File: src/rtl/nonce_dispatcher.sv
// nonce_dispatcher: hands consecutive nonces to idle SHA cores in round-robin order and reports
// the first winning nonce or exhaustion of the nonce space; grants are combinational, results one cycle after the deciding done.
module nonce_dispatcher #(
  parameter int NUM_CORES = 4,
  parameter int NONCE_W   = 32
) (
  input  logic                 clk,
  input  logic                 n_rst,
  input  logic                 start,
  input  logic                 abort,
  input  logic [NUM_CORES-1:0] core_ready,
  input  logic [NUM_CORES-1:0] core_done,
  input  logic [NUM_CORES-1:0] core_hit,
  output logic [NUM_CORES-1:0] core_start,
  output logic [NONCE_W-1:0]   core_nonce,
  output logic                 busy,
  output logic                 found,
  output logic [NONCE_W-1:0]   found_nonce,
  output logic                 exhausted
);

  localparam int IDX_W = $clog2(NUM_CORES);

  typedef enum logic [2:0] {
    S_IDLE,
    S_DISPATCH,
    S_DRAIN,
    S_FOUND,
    S_EXHAUST
  } state_t;

  state_t               state, state_nxt;
  logic [NONCE_W-1:0]   next_nonce;
  logic                 last_issued;
  logic [NUM_CORES-1:0] inflight;
  logic [NONCE_W-1:0]   held_nonce [NUM_CORES];
  logic [IDX_W-1:0]     rr;

  logic                 searching;
  logic                 any_hit;
  logic                 gnt_vld;
  logic                 grant;
  logic                 last_nonce;
  logic [NUM_CORES-1:0] eligible;
  logic [NUM_CORES-1:0] hit_vec;
  logic [IDX_W-1:0]     gnt_idx;
  logic [IDX_W-1:0]     hit_idx;
  logic [IDX_W-1:0]     rr_nxt;

  assign searching  = (state == S_DISPATCH) || (state == S_DRAIN);
  assign hit_vec    = searching ? (core_done & core_hit & inflight) : '0;
  assign any_hit    = |hit_vec;
  // A core whose done arrives this cycle is still marked inflight, so it cannot be re-granted yet.
  assign eligible   = core_ready & ~inflight;
  assign last_nonce = &next_nonce;
  assign grant      = (state == S_DISPATCH) && !abort && !any_hit && !last_issued && gnt_vld;
  assign rr_nxt     = (gnt_idx == IDX_W'(NUM_CORES - 1)) ? '0 : gnt_idx + IDX_W'(1);

  always_comb begin : rr_search
    int idx;
    gnt_vld = 1'b0;
    gnt_idx = '0;
    idx     = 0;
    for (int k = 0; k < NUM_CORES; k++) begin
      idx = int'(rr) + k;
      if (idx >= NUM_CORES) idx = idx - NUM_CORES;
      if (!gnt_vld && eligible[IDX_W'(idx)]) begin
        gnt_vld = 1'b1;
        gnt_idx = IDX_W'(idx);
      end
    end
  end

  always_comb begin : lowest_hit
    hit_idx = '0;
    for (int i = NUM_CORES - 1; i >= 0; i--) begin
      if (hit_vec[i]) hit_idx = IDX_W'(i);
    end
  end

  always_ff @(posedge clk or negedge n_rst) begin
    if (!n_rst) state <= S_IDLE;
    else        state <= state_nxt;
  end

  always_comb begin
    state_nxt = state;
    if (abort) begin
      state_nxt = S_IDLE;
    end else begin
      case (state)
        S_IDLE:     if (start) state_nxt = S_DISPATCH;
        S_DISPATCH: begin
          if (any_hit)                  state_nxt = S_FOUND;
          else if (grant && last_nonce) state_nxt = S_DRAIN;
        end
        S_DRAIN: begin
          if (any_hit)                           state_nxt = S_FOUND;
          else if ((inflight & ~core_done) == '0) state_nxt = S_EXHAUST;
        end
        S_FOUND:    state_nxt = S_IDLE;
        S_EXHAUST:  state_nxt = S_IDLE;
        default:    state_nxt = S_IDLE;
      endcase
    end
  end

  always_comb begin
    core_start = '0;
    core_nonce = '0;
    if (grant) begin
      core_start[gnt_idx] = 1'b1;
      core_nonce          = next_nonce;
    end
    busy      = searching;
    found     = (state == S_FOUND);
    exhausted = (state == S_EXHAUST);
  end

  always_ff @(posedge clk or negedge n_rst) begin
    if (!n_rst) begin
      next_nonce  <= '0;
      last_issued <= 1'b0;
      inflight    <= '0;
      rr          <= '0;
      found_nonce <= '0;
      for (int i = 0; i < NUM_CORES; i++) held_nonce[i] <= '0;
    end else if (abort) begin
      inflight <= '0;
    end else begin
      case (state)
        S_IDLE: begin
          if (start) begin
            next_nonce  <= '0;
            last_issued <= 1'b0;
            inflight    <= '0;
            rr          <= '0;
            found_nonce <= '0;
          end
        end
        S_DISPATCH, S_DRAIN: begin
          inflight <= (inflight & ~core_done) | core_start;
          if (any_hit) found_nonce <= held_nonce[hit_idx];
          if (grant) begin
            held_nonce[gnt_idx] <= next_nonce;
            rr                  <= rr_nxt;
            next_nonce          <= next_nonce + NONCE_W'(1);
            if (last_nonce) last_issued <= 1'b1;
          end
        end
        default: inflight <= '0;
      endcase
    end
  end

endmodule

File: config.mk
export PLATFORM = ihp-sg13g2
export DESIGN_NAME = nonce_dispatcher
export DESIGN_NICKNAME = d
export VERILOG_FILES = /design/src/rtl/nonce_dispatcher.sv
export SDC_FILE = /design/constraint.sdc
export NUM_CORES = 1
export LEC_CHECK = 0
export BUFFER_PORTS_ARGS = -buffer_cell sg13g2_buf_2
export CAP_MARGIN = 0
export CORE_ASPECT_RATIO = 1.5
export CORE_UTILIZATION = 30
export CTS_CLUSTER_SIZE = 8
export DETAILED_ROUTE_END_ITERATION = 8
export PLACE_DENSITY = 0.5
export SETUP_SLACK_MARGIN = 0.3
export SLEW_MARGIN = 20
export SYNTH_ARGS = -nofsm -noshare
export SYNTH_HDL_FRONTEND = slang
export SYNTH_SLANG_ARGS = --single-unit
File: constraint.sdc
create_clock -name clk -period 2 [get_ports clk]
set_input_delay 0 -clock clk [delete_from_list [all_inputs] [get_ports clk]]
set_output_delay 0 -clock clk [all_outputs]
set_load 0.02 [all_outputs]
==> flow_results.org, run 1 <==
** Drt
- Using the TritonRoute via totals, the vias-per-cell ratio works out to 6.29.
- After detailed routing, the average wire length per cell comes to roughly 34 um.
- DRT Wirelength :: 37.4 mm
- Post-route DRC :: 0
- For this block, the initial DRC count from the detailed router was between 200 and 300.
- After detailed routing, the Metal4 layer carries ~540 um of wire.
- For this block, wires on Metal2 add up to about 21 mm.
- In the detailed route, the total length drawn on Metal3 is roughly 15 mm.
- Across all layers, the routed design uses 6909 vias.
- Number of nets with antenna violations after routing :: 0
- The first detailed-routing pass took 4 iterations.

** Yosys
- Dividing the synthesized area by the synthesized cell count gives 20.1 um2.
- Area share of xor/xnor cells in the synthesized design :: between 1 and 1.5%
- The share of synthesized area in the top cell type comes to a little under three fifths.
- Proportion of synthesized area in mux cells :: 16.4%
- Synthesized flop and latch total :: 202
- Library cell with the highest instance count after synthesis :: sg13g2_dfrbpq_1
- Total standard cell area after synthesis :: roughly 18000 um2
- Number of warning messages in the yosys log :: 1
- In the synthesized netlist, the number of instances is between 800 and 900.
- Sequential share of the synthesized area :: 55.5%
- Synthesized-area fraction occupied by ao, oa, aoi and oai cells :: between 8 and 9%
- Synth top area cells :: sg13g2_dfrbpq_1 (55%), sg13g2_mux2_1 (16%), sg13g2_nor2_1 (3.2%), sg13g2_o21ai_1 (3.1%), sg13g2_a21oi_1 (2.4%)
- In this run, distinct cell masters in the synthesized netlist total 35.
- After Yosys synthesis, and, or, nand and nor cells account for 10.9% of the synthesized area.
- In the synthesized netlist the dominant register cell turns out to be sg13g2_dfrbpq_1.
- The number of nets handed over by synthesis was between 900 and 1000.
- Of all cell types, the one taking the most synthesized area is sg13g2_dfrbpq_1.
- Combinational family with the most area after synthesis :: multiplexers
- Ranked by instance count, the synthesized netlist is headed by sg13g2_dfrbpq_1 (202), sg13g2_mux2_1 (161), sg13g2_nor2_1 (79).

** STA
- Minimum clock period :: roughly 1.6 ns
- Setup repair after global routing could not meet its margin everywhere.
- After layout, the worst path uses between 70% and 80% of the clock period.
- Achievable Freq :: 628 MHz
- Minimum hold slack :: around 0.037 ns
- Setup violations remaining at the end of the flow were counted as 0.
- For the final database, setup skew stands at approximately 0.004 ns.
- The number of max-fanout violations in the final report was 0.
- Final Max Slew Viols :: 0
- In this run the tightest slew margin relative to its limit is around nine tenths.
- Final hold violation count :: 0
- Crit path setup slack, layout :: approximately 0.41 ns
- Setup total negative slack on the finished layout was measured at 0 ns.
- Slew at the pin with the worst max-slew slack :: roughly 0.3 ns

** Critical path
- Internal reg-to-reg setup slack :: ~0.41 ns
- Crit path top cell by count :: sg13g2_buf_1
- Worst setup path category :: register to register
- At the worst endpoint, the required time is ~2.1 ns.
- Traced cell by cell, the critical path runs through nand3_1, nand4_1, buf_2, nor4_2, buf_2, buf_8, buf_1, buf_1, buf_1, buf_1, buf_1, o21ai_1, a21oi_1.
- Highest fanout seen on the critical path :: 8
- The largest single stage delay on the critical path is 0.19 ns.
- The worst setup path is launched from a register.
- Nature of the critical path endpoint :: register
- Critical Path AT :: 1.72 ns
- Critical path's slowest cell :: sg13g2_dfrbpq_2

** Die
- Row count :: a little under 80
- After floorplanning, the core was sized to cover about 59000 um2.
- The design received a total of 0 well taps at floorplan.
- Measured along the y axis, the die boundary spans approximately 330 um.
- 87 I/O pins were placed.
- The initial utilization of the core area, before any placement, comes to between 30% and 40%.
- From left edge to right edge, the die measures ~230 um.
- The floorplan step defined a die boundary enclosing just under 80000 um2.

** GRT
- Global routing used ~6.2% of the available tracks.
- Number of antenna violations at the first check in global routing :: 0
- The number of global-route vias before repair was between 7000 and 8000.
- The first global-routing pass estimated approximately 55 mm of wire.
- Entering global routing, the biggest net connects 9 pins.
- Total grt overflow :: 0

** Final layout
- Multi-input logic area :: around 6600 um2
- Share of cells above drive strength 1 :: a little under a fifth
- Number of antenna cells inserted :: 0
- After filler insertion, the fill cell instance count of the layout stands at ~3700.
- The final layout contains 1113 nets.
- Storage element area :: around 9900 um2
- The finished cells cover 21000 um2.
- Cells fill a little over a third of the core in the end.
- From synthesis to final layout, the design area changed by 17.7%.

** Placed design
- After detailed placement, the total cell area comes to approximately 19000 um2.
- Port buffer count :: 86
- Before CTS, the worst setup slack after placement is about 0.23 ns.
- Detailed Place HPWL :: 28.2 mm
- Routability cong. :: roughly 0.49

** Clock tree
- No sink is reached through more buffers than the 3 on the longest clock path.
- Root buffer cell :: sg13g2_buf_16
- TritonCTS created 31 clock buffers.
- For the worst-skew pair, the clock arrives at the later sink with an insertion delay of between 0.2 and 0.3 ns.
- CTS tree :: done
- CTS built an H-tree with a depth of 2.
- The clock net in this run drives a total of around 200 sinks.
- After clock tree synthesis, the clock-pin slew on the worst setup and hold paths is approximately 0.030 ns.

** Run status
- The run finished with clean final reports.

** Hold path
- Hold Path Class :: input port to register

** Power and ir drop
- For this design the static power due to leakage is 2480 nW.
- PD cells :: between 500 and 600 nW/um2
- VDD IR-drop max :: around 9.5 mV

** Flow run
- The tool flagged a number of max-cap violations equal to 0.
path summary, 6_finish.rpt:
path | from | endpoint | depth (start not counted)
worst max register to register | inflight[0]$_DFFE_PN0P_ | next_nonce[23]$_DFFE_PN0P_ | 13
max in group asynchronous | n_rst | held_nonce[36]$_DFFE_PN0P_ | 4
worst min register to register | held_nonce[80]$_DFFE_PN0P_ | held_nonce[80]$_DFFE_PN0P_ | 1
worst max-delay path | inflight[0]$_DFFE_PN0P_ | next_nonce[23]$_DFFE_PN0P_ | 13
min in group asynchronous | n_rst | held_nonce[94]$_DFFE_PN0P_ | 2
worst min-delay path | core_done[0] | inflight[0]$_DFFE_PN0P_ | 4
stage by stage:
| stage | std cells | total power (W) |
|---|---|---|
| 3_5_place_dp | 1019 | 0.00717 |
| 5_1_grt | 1098 | 0.0113 |
| 6_report | 1098 | 0.0110 |
| 4_1_cts | 1065 | 0.0109 |
| 2_1_floorplan | 888 | 0.00688 |
| 3_3_place_gp | 1019 | 0.00717 |
registers in the layout, summed over array words and instances, names as in the netlist:
signal	count
last_issued	1
state	3
inflight	4
found_nonce	32
rr	2
next_nonce	32
held_nonce	128
layout make-up:
cell class | instances | area share [%]
flip-flops and latches | 202 | 47.2
multi-input cells | 549 | 31.5
repair buffers | 264 | 12.7
clock buffers | 34 | 7.35
inverters | 49 | 1.30
critical path, delay by kind of cell (launching register included):
family | cells | cell delay, ns
flops | 1 | 0.19
compound gates | 2 | 0.12
simple gates | 3 | 0.45
buf+inv | 8 | 0.69
layout by cell type, fill, tap and decap left out, types with 17 or more instances in the layout:
cell type	n
sg13g2_buf_1	126
sg13g2_buf_8	21
sg13g2_dfrbpq_1	198
sg13g2_and2_1	24
sg13g2_buf_4	17
sg13g2_a21oi_1	47
sg13g2_nor2_1	77
sg13g2_nand2_1	17
sg13g2_o21ai_1	61
sg13g2_a22oi_1	39
sg13g2_buf_2	95
sg13g2_inv_1	48
sg13g2_buf_16	36
sg13g2_mux2_1	161
routing by layer:
| metal | up-vias | global-route usage [%] | part of all wire (%) |
|---|---|---|---|
| Metal5 | - | 0 | 0 |
| Metal4 | 0 | 0 | 1.4 |
| Metal3 | 90 | 9.21 | 41 |
| Metal2 | 3188 | 16.4 | 57 |
| Metal1 | 3631 | - | - |
cell families after synthesis:
group                  Yosys count
AO/OA/AOI/OAI                  153
AND/OR/NAND/NOR                218
XOR/XNOR                        17
flip-flops                     202
buffers and inverters          137
multiplexers                   161
timing repair:
action                                 CTS  global route
gates resized for setup                 18            52
hold buffers                             3             0
pin swaps                                4             8
endpoints found under the hold margin    2             0
setup buffers                            9            33
setup endpoints to repair               76           118
report_power, final:
group          internal, W  switching [W]
logic             0.000574       0.000560
registers          0.00596       0.000164
clock network      0.00247        0.00124
total              0.00901        0.00196
(Power assumes the default switching activity.)
==> run 2, diff against run 1 <==
--- a/config.mk
+++ b/config.mk
@@ -11,7 +11,7 @@
 export CORE_UTILIZATION = 30
 export CTS_CLUSTER_SIZE = 8
 export DETAILED_ROUTE_END_ITERATION = 8
-export PLACE_DENSITY = 0.5
+export PLACE_DENSITY = 0.52
 export SETUP_SLACK_MARGIN = 0.3
 export SLEW_MARGIN = 20
 export SYNTH_ARGS = -nofsm -noshare
==> constraint.sdc (replaced) <==
create_clock -name clk -period 1.4 [get_ports clk]
set_input_delay 0 -clock clk [delete_from_list [all_inputs] [get_ports clk]]
set_output_delay 0 -clock clk [all_outputs]
set_load 0.02 [all_outputs]
==> run 2 against run 1 <==
Compared with the run above: the flow now finishes with violations (setup timing); clock power rose by 43%; maximum frequency up 0.95%; sequential share of layout area fell by 8.4 points; setup slack got worse by 0.58 ns; critical endpoint is now held_nonce[17]$_DFFE_PN0P_; largest cell class unchanged; highest routed layer is now Metal5.
==> flow_results.org, run 2 (synthesized netlist as in run 1, its figures left out) <==
** Run status
- Outcome :: finished, violations left (was finished clean)
- The checks that failed: setup timing.

** Clock tree
- Insertion delay of the later-clocked pin in the worst-skew pair :: 0.25 ns (about the same)
- Clock transition at the registers of the reported paths :: 0.03 ns (about the same)
- The clock tree root driver cell is sg13g2_buf_16 (unchanged).
- The total clock buffers created by CTS was 31 (unchanged).
- The largest buffer count on any clock path is 3 (unchanged).
- The TritonCTS clock tree was done (unchanged).
- Clock net sink count :: 202 (unchanged)
- The H-tree depth is 2 (unchanged).

** Final layout
- The net total in the final layout came to 1240 (was 1113).
- The antenna diode instance count is 0 (unchanged).
- Highest-count cells in the layout ignoring fill and taps :: sg13g2_dfrbpq_1 (193), sg13g2_mux2_1 (161), sg13g2_buf_1 (149) (was sg13g2_dfrbpq_1 (198), sg13g2_mux2_1 (161), sg13g2_buf_1 (126))
- Final core utilization :: 43.6% (was 35.8%)
- Post-route cell area :: 25500 um2 (was 21000 um2)
- Register name with the most flops :: held_nonce (unchanged)
- Most frequent standard cell in the layout excluding fill and tap cells :: sg13g2_dfrbpq_1 (unchanged)
- Biggest registers after layout: held_nonce (128), found_nonce (32), next_nonce (32) (unchanged).
- Largest register FFs :: 128 (unchanged)
- The fraction of layout instances using a drive strength above 1 is 35.4% (was 18.0%).
- The signed area change from the synthesized netlist to the final layout came to 43.2% (was 17.7%).

** Critical path
- Biggest cell delay along the critical path :: 0.30 ns (was 0.19 ns)
- Crit path cell chain: nand2b_1, or3_1, or4_1, nor2_2, buf_1, nand2_2, buf_8, buf_16, mux2_1 (was nand3_1, nand4_1, buf_2, nor4_2, buf_2, buf_8, buf_1, buf_1, buf_1, buf_1, buf_1, o21ai_1, a21oi_1).
- The required arrival time at the worst endpoint came to 1.53 ns (was 2.13 ns).
- Critical Path AT :: 1.71 ns (was 1.72 ns)
- Startpoint Class :: register (unchanged)
- Worst reg2reg path startpoint :: state[2]$_DFFE_PN0P_ (was inflight[0]$_DFFE_PN0P_)
- Nature of the critical path endpoint :: register (unchanged)
- The startpoint of the most critical setup path is state[2]$_DFFE_PN0P_ (was inflight[0]$_DFFE_PN0P_).
- The slowest stage cell on the critical path was sg13g2_or4_1 (was sg13g2_dfrbpq_2).
- The critical path class was register to register (unchanged).
- Highest fanout seen on the critical path :: 8 (unchanged)

** GRT
- Number of antenna violations at the first check in global routing :: 0 (unchanged)
- Global-route usage over all layers :: 6.84% (was 6.24%)
- Number of global-route vias before repair :: 7988 (was 7195)
- Largest net degree at the start of global routing :: 9 (unchanged)
- Global-route wire length before repair :: 61.1 mm (was 55.2 mm)
- The global-route congestion overflow total came to 0 (unchanged).

** Drt
- The violation count after the first detailed-routing iteration was 391 (was 268).
- Routed Metal4 length :: 689 um (was 540 um)
- The top layer used by detailed routing was Metal5 (was Metal4).
- Vias after detailed routing :: 7527 (was 6909)
- DRT Wirelength :: 40.9 mm (was 37.4 mm)
- The via count normalized by instance count was 6.14 (was 6.29).
- The post-route antenna net violation count is 0 (unchanged).
- Post-route DRC :: 0 (unchanged)
- The Metal2 routed wirelength after detailed routing came to 24.2 mm (was 21.5 mm).
- The number of detailed-routing iterations run before antenna repair was 4 (unchanged).
- The total length of routed Metal3 wires was 16.0 mm (was 15.4 mm).
- Average routed wire per standard cell :: 33.4 um (was 34.0 um)

** STA
- The number of max-fanout violations in the final report is 0 (unchanged).
- Achievable Freq :: 634 MHz (was 628 MHz)
- Slew at the pin with the worst max-slew slack :: 0.268 ns (was 0.299 ns)
- The worst hold slack was 0.0384 ns (was 0.0373 ns).
- The final critical path time including I/O delays and setup came to 1.58 ns (was 1.59 ns).
- Total setup violations reported at the end of the flow :: 219 (was 0)
- The part of the cycle the worst path needs came to 113% (was 79.6%).
- RSZ-0062 raised after global routing :: yes (unchanged)
- Crit path setup slack, layout :: -0.178 ns (was 0.407 ns)
- The headroom to the max-slew limit was 89.3% (was 88.1%).
- The count of final hold-check violations is 0 (unchanged).
- Clock skew :: 0.00524 ns (was 0.00397 ns)
- Final Max Slew Viols :: 0 (unchanged)

** Hold path
- Hold Path Class :: input port to register (unchanged)
- Beginning of the worst hold path :: core_done[2] (was core_done[0])

** Flow run
- Max Cap Viol :: 0 (unchanged)

** Placed design
- The routability congestion estimate came to 0.470 (was 0.487).
- The total placed instance area came to 19800 um2 (was 18700 um2).
- Dpl ws :: -0.113 ns (was 0.226 ns)
- Port buffer count :: 86 (unchanged)
- The half-perimeter wire length of the detailed placement result was 29.7 mm (was 28.2 mm).

** Die
- The overall die area is 78100 um2 (unchanged).
- Chip Width :: 234 um (unchanged)
- The number of standard-cell rows in the floorplan is 78 (unchanged).
- The number of tap instances was 0 (unchanged).
- Number of top-level design ports :: 87 (unchanged)
- Initial standard-cell utilization of the core :: 30.4% (unchanged)
- The total core area came to 58600 um2 (unchanged).
- Die height :: 334 um (unchanged)

** Power and ir drop
- The maximum vdd ir drop came to 10.4 mV (was 9.50 mV).
- PD cells :: 656 nW/um2 (was 523 nW/um2)
- The reported leakage power was 2330 nW (was 2480 nW).
## run 2: changes by cell type in the layout (fill, tap and decap cells not counted), sizes merged
cell         delta
buf           +130
dlygate4sd3     -3
## run 2: power by group
part / switching, W / internal [W]
Combinational: 0.00110 / 0.00163
Clock: 0.00179 / 0.00353
Sequential: 0.000185 / 0.00852
## run 2: repair_timing
action,CTS,global route
hold buffers,0,0
gates resized for setup,289,70
endpoints found under the setup margin,239,241
hold endpoints to repair,0,0
setup buffers,77,20
pin swaps,61,48
## run 2: critical path: cells and delay by family (launching register included)
kind          cells  cell delay, ns
flops             1            0.18
mux               1            0.13
simple gates      5            0.82
buf+inv           3            0.33
## run 2: layer usage
layer	vias up	track usage, %
Metal5	-	0
Metal4	2	0.0549
Metal3	118	9.72
Metal2	3500	18.4
Metal1	3907	-
## run 2: cell type report
| cell class | count | area [um2] |
|---|---|---|
| timing repair buffer | 391 | 6660 |
| inverter | 49 | 281 |
| multi-input combinational | 549 | 7140 |
| clock buffer | 34 | 1540 |
| fill | 3378 | 33100 |
| sequential | 202 | 9910 |
## run 2: final timing paths
path,slack [ns],cells after the start,endpoint
max in group asynchronous,0.78,3,held_nonce[6]$_DFFE_PN0P_
setup reg to reg,-0.18,9,held_nonce[17]$_DFFE_PN0P_
setup / recovery,-0.18,9,held_nonce[17]$_DFFE_PN0P_
hold reg to reg,0.31,1,held_nonce[47]$_DFFE_PN0P_
min in group asynchronous,0.15,2,held_nonce[101]$_DFFE_PN0P_
hold / removal,0.04,4,inflight[2]$_DFFE_PN0P_
## run 2: stage by stage
step | cells | setup TNS (ns) | total power [W]
6_report | 1225 | -20.60 | 0.0168
3_3_place_gp | 1094 | -3.14 | 0.0105
5_1_grt | 1225 | -41.72 | 0.0172
2_1_floorplan | 888 | -0.0143 | 0.00997
3_5_place_dp | 1094 | -3.56 | 0.0105
4_1_cts | 1205 | -7.87 | 0.0165
==> run 3, diff against run 2 <==
--- a/config.mk
+++ b/config.mk
@@ -12,6 +12,7 @@
 export CTS_CLUSTER_SIZE = 8
 export DETAILED_ROUTE_END_ITERATION = 8
 export PLACE_DENSITY = 0.52
+export RECOVER_POWER = 25
 export SETUP_SLACK_MARGIN = 0.3
 export SLEW_MARGIN = 20
 export SYNTH_ARGS = -nofsm -noshare
==> run 3 against run 2 <==
Compared with the run above: the run still ends with setup timing unresolved; die area is the same; flip-flop and latch count unchanged; maximum frequency up 0.15%; final cell count did not move; critical path depth is the same; global-route usage unchanged; count of clock-buffer cells in the layout did not move; setup slack gained 0.0023 ns; wire length about the same; critical endpoint unchanged; largest cell class unchanged; largest power group unchanged; highest routed layer unchanged.
==> flow_results.org, run 3 (synthesized netlist as in run 1, its figures left out) <==
** Clock tree
- The register clock-pin slew on the reported worst setup and hold paths is 0.03 ns (about the same).
- The largest buffer count on any clock path is 3 (unchanged).
- CTS HTree Levels :: 2 (unchanged)
- CTS tree :: done (unchanged)
- TritonCTS buffer count :: 31 (unchanged)
- Clock net sink count :: 202 (unchanged)
- The clock tree root driver cell is sg13g2_buf_16 (unchanged).
- Insertion delay of the later-clocked pin in the worst-skew pair :: 0.25 ns (about the same)

** STA
- Final Max Slew Viols :: 0 (unchanged)
- The count of final hold-check violations came to 0 (unchanged).
- Clock skew :: 0.00507 ns (was 0.00524 ns)
- Achievable Freq :: 635 MHz (was 634 MHz)
- Minimum hold slack :: 0.0392 ns (was 0.0384 ns)
- RSZ-0062 raised after global routing :: yes (unchanged)
- The pin slew with the least headroom to its limit was 0.272 ns (was 0.268 ns).
- Relative slew slack :: 89.2% (was 89.3%)
- The number of max-fanout violations in the final report was 0 (unchanged).
- The worst setup slack after layout was -0.175 ns (was -0.178 ns).
- Total Neg Setup Slack :: -20.69 ns (was -20.60 ns)
- Total setup violations reported at the end of the flow :: 220 (was 219)
- The final critical path time including I/O delays and setup came to 1.58 ns (about the same).
- Period utilization :: 113% (about the same)

** Run status
- Outcome :: finished, violations left (unchanged)
- Failing checks: setup timing (unchanged).

** Critical path
- The peak fanout along the critical path was 8 (unchanged).
- The required arrival time at the worst endpoint was 1.53 ns (about the same).
- The critical path endpoint category was a register (unchanged).
- Worst setup path category :: register to register (unchanged)
- The slowest stage cell on the critical path was sg13g2_or4_1 (unchanged).
- The endpoint arrival time on the critical path is 1.71 ns (about the same).
- Biggest cell delay along the critical path :: 0.30 ns (about the same)
- Startpoint Class :: register (unchanged)
- Crit path cell chain :: nand2b_1, or3_1, or4_1, nor2_2, buf_1, nand2_2, buf_8, buf_16, mux2_1 (unchanged)
- The logic depth of the worst register-to-register path came to 9 (unchanged).

** Drt
- Total Metal3 wirelength after detailed routing :: 16.0 mm (about the same)
- Post-route DRC :: 0 (unchanged)
- Average routed wire per standard cell :: 33.4 um (about the same)
- Average vias per placed instance :: 6.18 (was 6.14)
- The top layer used by detailed routing is Metal5 (unchanged).
- The total number of vias is 7575 (was 7527).
- First-pass iteration count of the detailed router :: 4 (unchanged)
- The post-route antenna net violation count came to 0 (unchanged).
- The violation count after the first detailed-routing iteration came to 419 (was 391).
- The final routed wirelength across all metal layers came to 40.9 mm (about the same).
- The Metal2 routed wirelength after detailed routing was 24.2 mm (about the same).
- Routed Metal4 length :: 662 um (was 689 um)

** Final layout
- The antenna diode instance count was 0 (unchanged).
- The signed area change from the synthesized netlist to the final layout is 43.0% (was 43.2%).
- Share of cells above drive strength 1 :: 34.9% (was 35.4%)
- Biggest registers after layout: held_nonce (128), found_nonce (32), next_nonce (32) (unchanged).
- The net total in the final layout came to 1240 (unchanged).
- Final core utilization :: 43.5% (was 43.6%)
- The most common cell after layout, fill and taps aside is sg13g2_dfrbpq_1 (unchanged).
- Highest-count cells in the layout ignoring fill and taps: sg13g2_dfrbpq_1 (193), sg13g2_mux2_1 (161), sg13g2_buf_1 (155) (was sg13g2_dfrbpq_1 (193), sg13g2_mux2_1 (161), sg13g2_buf_1 (149)).
- Register name with the most flops :: held_nonce (unchanged)
- Largest register FFs :: 128 (unchanged)

** Hold path
- The depth of the worst hold-timing path came to 4 (unchanged).
- The worst min-delay path category was input port to register (unchanged).

** Die
- The number of standard-cell rows in the floorplan came to 78 (unchanged).
- The width of the chip came to 234 um (unchanged).
- The initial core utilization is 30.4% (unchanged).
- The y dimension of the die came to 334 um (unchanged).
- Number of top-level design ports :: 87 (unchanged)
- Placeable Area :: 58600 um2 (unchanged)
- Die area :: 78100 um2 (unchanged)
- The number of tap instances is 0 (unchanged).

** Placed design
- Port buffer count :: 86 (unchanged)
- The routability congestion estimate is 0.470 (unchanged).
- Detailed Place HPWL :: 29.7 mm (unchanged)

** GRT
- Global-route usage over all layers :: 6.84% (unchanged)
- The global-route congestion overflow total is 0 (unchanged).
- Global-route wire length before repair :: 61.1 mm (unchanged)
- The number of global-route vias before repair is 7988 (unchanged).
- Largest net degree at the start of global routing :: 9 (unchanged)
- The initial antenna violation count was 0 (unchanged).

** Power and ir drop
- The ratio of total power to cell area is 657 nW/um2 (was 656 nW/um2).
- Leakage :: 2330 nW (about the same)
- VDD IR-drop max :: 10.4 mV (about the same)

** Flow run
- The max-cap check violation count came to 0 (unchanged).
[run 3: stage by stage]
stage	setup WS [ns]	instances	total power, W	cell area (um2)
after floorplan	-0.00214	888	0.00997	18300
after global placement	-0.118	1094	0.0105	19800
after detailed placement	-0.113	1094	0.0105	19800
after CTS	-0.117	1205	0.0165	24700
after global routing	-0.301	1225	0.0172	25500
final	-0.175	1225	0.0167	25500
[run 3: final timing paths]
kind	from	end	slack, ns
hold / removal	core_done[2]	inflight[2]$_DFFE_PN0P_	0.04
setup / recovery	state[2]$_DFFE_PN0P_	held_nonce[17]$_DFFE_PN0P_	-0.18
setup reg to reg	state[2]$_DFFE_PN0P_	held_nonce[17]$_DFFE_PN0P_	-0.18
min in group asynchronous	n_rst	held_nonce[101]$_DFFE_PN0P_	0.23
hold reg to reg	held_nonce[47]$_DFFE_PN0P_	held_nonce[47]$_DFFE_PN0P_	0.31
max in group asynchronous	n_rst	held_nonce[16]$_DFFE_PN0P_	0.50
[run 3: what timing repair did]
item | 4_1_cts | 5_1_grt
resized for setup | 289 | 70
hold buffers | 0 | 0
setup buffers | 77 | 20
pin swaps | 61 | 48
setup endpoints to repair | 239 | 241
[run 3: layout make-up]
type / count / area (um2)
inverters: 49 / 281
clock buffers: 34 / 1540
flip-flops and latches: 202 / 9910
multi-input cells: 549 / 7140
fillers: 3382 / 33100
repair buffers: 391 / 6620
[run 3: power by group]
| group | switching, W | total [W] | internal (W) |
|---|---|---|---|
| registers | 0.000185 | 0.00871 | 0.00852 |
| logic | 0.00109 | 0.00272 | 0.00163 |
| clock network | 0.00179 | 0.00532 | 0.00353 |
| total | 0.00307 | 0.0167 | 0.0137 |
[run 3: critical path: cells and delay by family (launching register included)]
family | cells | cell delay, ns
AND/OR/NAND/NOR | 5 | 0.82
buffers and inverters | 3 | 0.33
flip-flops | 1 | 0.18
multiplexers | 1 | 0.13
[run 3: layer usage]
metal	GRT usage (%)	vias to the layer above
Metal5	0	-
Metal4	0.0549	2
Metal3	9.72	128
Metal2	18.4	3537
Metal1	-	3908
